**src/rtl/seg_scan_pkg.sv**
```systemverilog
// Shared definitions for the 7-segment scan-bus capture path: anode codes,
// capture FSM states and slot index helpers.
package seg_scan_pkg;

  localparam logic [3:0] AN_SLOT3 = 4'b0111;
  localparam logic [3:0] AN_SLOT2 = 4'b1011;
  localparam logic [3:0] AN_SLOT1 = 4'b1101;
  localparam logic [3:0] AN_SLOT0 = 4'b1110;
  localparam logic [3:0] AN_BLANK = 4'b1111;

  typedef enum logic [2:0] {
    SYNC = 3'd0,
    EXP3 = 3'd1,
    EXP2 = 3'd2,
    EXP1 = 3'd3,
    EXP0 = 3'd4
  } state_t;

  typedef logic [1:0] slot_t;

  // Slot the FSM is waiting for in a given EXPk state.
  function automatic slot_t expected_slot(input state_t s);
    case (s)
      EXP3:    return 2'd3;
      EXP2:    return 2'd2;
      EXP1:    return 2'd1;
      default: return 2'd0;
    endcase
  endfunction

  // State reached after a slot is accepted in order (or as a new frame start).
  function automatic state_t state_after(input slot_t s);
    case (s)
      2'd3:    return EXP2;
      2'd2:    return EXP1;
      2'd1:    return EXP0;
      default: return EXP3;
    endcase
  endfunction

endpackage

```
**src/rtl/seg_anode_decode.sv**
```systemverilog
// Combinational classifier for the active-low one-hot anode strobe:
// slot index plus slot / blank / illegal flags.
module seg_anode_decode
  import seg_scan_pkg::*;
(
  input  logic [3:0] anode,
  output slot_t      slot,
  output logic       is_slot,
  output logic       is_blank,
  output logic       is_illegal
);

  always_comb begin
    slot       = 2'd0;
    is_slot    = 1'b0;
    is_blank   = 1'b0;
    is_illegal = 1'b0;
    case (anode)
      AN_SLOT3: begin slot = 2'd3; is_slot = 1'b1; end
      AN_SLOT2: begin slot = 2'd2; is_slot = 1'b1; end
      AN_SLOT1: begin slot = 2'd1; is_slot = 1'b1; end
      AN_SLOT0: begin slot = 2'd0; is_slot = 1'b1; end
      AN_BLANK: is_blank = 1'b1;
      default:  is_illegal = 1'b1;
    endcase
  end

endmodule

```
**src/rtl/seg_scan_capture.sv**
```systemverilog
// Receive side of the 4-digit multiplexed 7-seg scan bus: samples the bus,
// checks slot order and reassembles the 16-bit word.
// Optional macro SEG_CAPTURE_CHANGE_EN: pulse valid only when the frame changes.
module seg_scan_capture
  import seg_scan_pkg::*;
#(
  parameter int MIN_DWELL = 1
) (
  input  logic        clk,
  input  logic        reset,
  input  logic [3:0]  digit,
  input  logic [3:0]  anode,
  output logic [15:0] data,
  output logic        valid,
  output logic        err
);

  localparam int CW = $clog2(MIN_DWELL + 1);
  localparam logic [CW-1:0] DWELL_MAX = CW'(MIN_DWELL);

  logic [3:0]    anode_reg, digit_reg, prev_reg;
  logic [CW-1:0] cnt_reg, cnt_next;
  state_t        state_reg, state_next;
  logic [15:4]   part_reg, part_next;
  logic [15:0]   data_reg;
  logic          valid_reg, err_reg;
  logic          valid_next, err_next, frame_done, accept, restart;
  logic [15:0]   frame_word;

  slot_t slot;
  logic  is_slot, is_blank, is_illegal;

  seg_anode_decode u_decode (
    .anode      (anode_reg),
    .slot       (slot),
    .is_slot    (is_slot),
    .is_blank   (is_blank),
    .is_illegal (is_illegal)
  );

  // A slot code is accepted exactly once, on the cycle its run reaches MIN_DWELL.
  always_comb begin
    restart  = (anode_reg != prev_reg) || (cnt_reg == '0);
    cnt_next = cnt_reg;
    if (is_blank || is_illegal)
      cnt_next = '0;
    else if (restart)
      cnt_next = CW'(1);
    else if (cnt_reg != DWELL_MAX)
      cnt_next = cnt_reg + CW'(1);
    accept = is_slot && (cnt_next == DWELL_MAX) && (restart || cnt_reg != DWELL_MAX);
  end

  always_comb begin
    state_next = state_reg;
    part_next  = part_reg;
    frame_done = 1'b0;
    err_next   = 1'b0;
    if (is_illegal) begin
      err_next   = 1'b1;
      state_next = SYNC;
      part_next  = '0;
    end else if (accept) begin
      if (state_reg == SYNC) begin
        if (slot == 2'd3) begin
          part_next  = {digit_reg, 8'h00};
          state_next = EXP2;
        end
      end else if (slot == expected_slot(state_reg)) begin
        state_next = state_after(slot);
        case (slot)
          2'd3:    part_next[15:12] = digit_reg;
          2'd2:    part_next[11:8]  = digit_reg;
          2'd1:    part_next[7:4]   = digit_reg;
          default: frame_done       = 1'b1;
        endcase
      end else begin
        // Out-of-order slot3 restarts framing instead of dropping to SYNC.
        err_next = 1'b1;
        if (slot == 2'd3) begin
          part_next  = {digit_reg, 8'h00};
          state_next = EXP2;
        end else begin
          part_next  = '0;
          state_next = SYNC;
        end
      end
    end
  end

  assign frame_word = {part_reg, digit_reg};

`ifdef SEG_CAPTURE_CHANGE_EN
  logic first_reg;
  assign valid_next = frame_done && (first_reg || (frame_word != data_reg));
`else
  assign valid_next = frame_done;
`endif

  always_ff @(posedge clk) begin
    if (reset) begin
      anode_reg <= AN_BLANK;
      digit_reg <= '0;
      prev_reg  <= AN_BLANK;
      cnt_reg   <= '0;
      state_reg <= SYNC;
      part_reg  <= '0;
      data_reg  <= '0;
      valid_reg <= 1'b0;
      err_reg   <= 1'b0;
`ifdef SEG_CAPTURE_CHANGE_EN
      first_reg <= 1'b1;
`endif
    end else begin
      anode_reg <= anode;
      digit_reg <= digit;
      prev_reg  <= anode_reg;
      cnt_reg   <= cnt_next;
      state_reg <= state_next;
      part_reg  <= part_next;
      valid_reg <= valid_next;
      err_reg   <= err_next;
      if (frame_done)
        data_reg <= frame_word;
`ifdef SEG_CAPTURE_CHANGE_EN
      if (frame_done)
        first_reg <= 1'b0;
`endif
    end
  end

  assign data  = data_reg;
  assign valid = valid_reg;
  assign err   = err_reg;

endmodule

```
**config.mk**
```make
export PLATFORM = asap7
export DESIGN_NAME = seg_scan_capture
export DESIGN_NICKNAME = d
export VERILOG_FILES = /design/src/rtl/seg_scan_pkg.sv /design/src/rtl/seg_anode_decode.sv /design/src/rtl/seg_scan_capture.sv
export SDC_FILE = /design/constraint.sdc
export NUM_CORES = 1
export LEC_CHECK = 0
export ABC_AREA = 0
export BUFFER_PORTS_ARGS = -buffer_cell BUFx2_ASAP7_75t_R
export CAP_MARGIN = 20
export CORE_UTILIZATION = 45
export CORNER = BC
export CTS_CLUSTER_DIAMETER = 25
export DETAILED_ROUTE_END_ITERATION = 7
export PLACE_DENSITY = 0.69
export SETUP_SLACK_MARGIN = 30.0
export SYNTH_ARGS = -nofsm -noshare
export SYNTH_HDL_FRONTEND = slang
export SYNTH_SLANG_ARGS = --single-unit
```
**constraint.sdc**
```tcl
# times in ps, capacitances in fF
create_clock -name clk -period 216 [get_ports clk]
set_clock_uncertainty 15 [all_clocks]
set_input_delay 54 -clock clk [delete_from_list [all_inputs] [get_ports clk]]
set_output_delay 54 -clock clk [all_outputs]
set_load 1 [all_outputs]
```
==> impl_metrics.py <==
metrics = {
    "outcome": {
        "outcome": "complete, but fails checks",
        "violations": "setup timing",
    },
    "drt": {
        "drt_first_pass_iters": 3,
        "antenna_left": 0,
        "wire_per_inst_um": 1.432,
        "finalWirelength_um": 524,
        "m4_wirelength_um": 31,
        "wl_m2_um": 219,
        "first_iter_violations": 46,
        "route.m3.wl_um": 256,
        "drc": 0,
        "via_count": 2142,
        "routed_via_density": 5.852,
        "dr.max_layer_used": "M5",
    },
    "grt": {
        "grt_overflow": 0,
        "grt_max_degree": 18,
        "grt_pass1_vias": 2019,
        "grt_pass1_wl_um": 883,
        "gr-usage-all-layers_pct": 6.203,
    },
    "worst_setup_path": {
        "critical_path_buf_inv_count": 1,
        "max_stage_delay_ps": 57,
        "critPathSlowestCell": "DFFHQNx2",
        "crit_fanout": 5,
        "cp_top_family": "compound AO/OA/AOI/OAI gates",
        "worstPathCellList": "BUFx3 > XOR2x2 > AND2x4 > OA31x2 > OA211x2 > AND4x1 > AO21x2",
        "arrival_ps": 248,
        "critPathCaptureType": "register",
        "worstSetupPathType": "reg -> reg",
        "path_depth": 7,
        "start_kind": "register",
        "worst-r2r-setup-slack_ps": -13,
        "reg2reg_depth": 7,
        "crit_required_ps": 235,
    },
    "logic_synthesis": {
        "async_flop_share_pct": 0,
        "ys_seq_area_share_pct": 42.24,
        "synthCells": 246,
        "synth_top_area_share_pct": 42.24,
        "postSynthAreaPerCell_um2": 0.1291,
        "synth_cell_type_count": 31,
        "synth_area_leader_cell": "DFFHQNx1",
        "synth_area_um2": 31.76,
        "synth_common_cells": "46 x DFFHQNx1, 42 x INVx1, 27 x NAND2x1, 22 x OA211x2, 19 x AND2x2",
        "yosysMostFrequentCell": "DFFHQNx1",
        "synth_area_leaders": "DFFHQNx1 42%, OA211x2 8.1%, NAND2x1 7.4%",
        "ys_warn_count": 1,
        "synth_nets": 256,
        "synthFlopType": "DFFHQNx1",
        "ys_ff_latch": 46,
    },
    "timing": {
        "setup_violations": 32,
        "hold_violations": 0,
        "fin_crit_ps": 228.9,
        "fin_crit_sh_pct": 106.0,
        "setup_ws_ps": -12.87,
        "maxSlewHeadroom_pct": 77.88,
        "tightest_slew_ps": 70.77,
        "holdWs_ps": 5.302,
        "rsz0062_at_grt": "true",
        "drv_slew": 0,
        "fmax_mhz": 4369,
    },
    "floorplanning": {
        "io_pins": 28,
        "rows": 30,
        "fp.dieW_um": 10.40,
        "start_util_pct": 46.84,
        "die_area_um2": 108.2,
        "die_y_um": 10.40,
        "core_area_um2": 67.80,
    },
    "final_layout": {
        "area_growth_pct": 26.54,
        "largest_reg_flops": 16,
        "nets": 315,
        "num_antenna_cells": 0,
        "drive_above_1_share_pct": 48.69,
        "stdcell_count": 366,
    },
    "min_path": {
        "hold_path_depth": 2,
        "min-delay-path-class": "in -> reg",
    },
    "pwr": {
        "power_density_nw_per_um2": 16510,
        "leakage_uw": 0.02869,
        "peakVddDrop_mv": 5.980,
        "total_power_uw": 663.4,
    },
    "clock_network": {
        "insertion_delay_ps": 42,
        "cts.htree.levels": 2,
        "clock_sinks": 46,
        "clk_pin_slew_ps": 35,
        "cts_made_buffers": 5,
        "cts-root-buf": "BUFx2",
        "cts_tree": "built",
        "hold_buffers": 0,
        "cts_buffer_depth": 2,
    },
    "placement": {
        "placed_cells": 345,
        "routabilityCongestion": 0.5358,
        "dp_hpwl_um": 386.3,
        "post-place-ws_ps": -19.79,
        "port_buffers": 27,
    },
    "job": {
        "drv_cap": 0,
    },
}
## through the flow
stage | util, % | area, um2 | TNS (ps)
after floorplan | - | 32.12 | -325.1
after CTS | 58.84 | 39.89 | -243.1
final | 59.27 | 40.18 | -273.3
after global routing | 59.27 | 40.18 | -474.1
after global placement | 54.52 | 36.96 | -465.9
after detailed placement | 54.52 | 36.96 | -492.9
## kinds of logic (layout without fill, tap and decap cells)
kind of cell	count (synthesis)	count (layout)	share of synthesized area, %
buffers and inverters	55	115	9.596
adders and majority gates	1	1	0.4132
and+or+nand+nor	84	84	24.98
xor gates and xnor gates	5	5	2.571
DFF	46	46	42.24
AOI/OAI and AO/OA	55	55	20.20
## power breakdown
part / total, uW / switching (uW) / internal [uW]
clock network: 243 / 114 / 129
logic: 90.4 / 43.9 / 46.5
registers: 330 / 4.98 / 325
## cell type report
class                      instances  area [um2]
tap                               60       1.750
sequential                        46       13.44
inverter                          42       1.852
fill                             354       27.61
timing repair buffer              65       6.065
clock buffer                       7       1.035
multi-input combinational        145       15.94
clock inverter                     1      0.1021
## cells in the final DEF, fill, tap and decap left out, types with 7 or more instances in the layout
cell	count
NOR2x1	8
BUFx3	26
AO21x1	8
INVx1	41
NAND2x1	25
AND4x1	7
DFFHQNx1	44
AND2x2	18
BUFx6f	13
BUFx2	31
OA211x2	22
## what timing repair did
item                                    in CTS  in global routing
endpoints found under the setup margin      33                 33
pin swaps                                   16                  4
cloned                                       4                  0
setup buffers                                8                  1
gates resized for setup                     21                  5
## final timing paths
check / to / start
setup / recovery: part_reg[10] / anode_reg[3]
hold / removal: digit_reg[1] / digit[1]
setup reg to reg: part_reg[10] / anode_reg[3]
hold reg to reg: part_reg[4] / digit_reg[0]
## metal layers
layer / GRT usage, % / up-vias
M3: 12.39 / 83
M6: 0 / 0
M7: 0 / -
M2: 13.74 / 1121
M4: 2.033 / 17
M5: 2.037 / 0
M1: - / 921
Power figures use the tool's default switching activity.
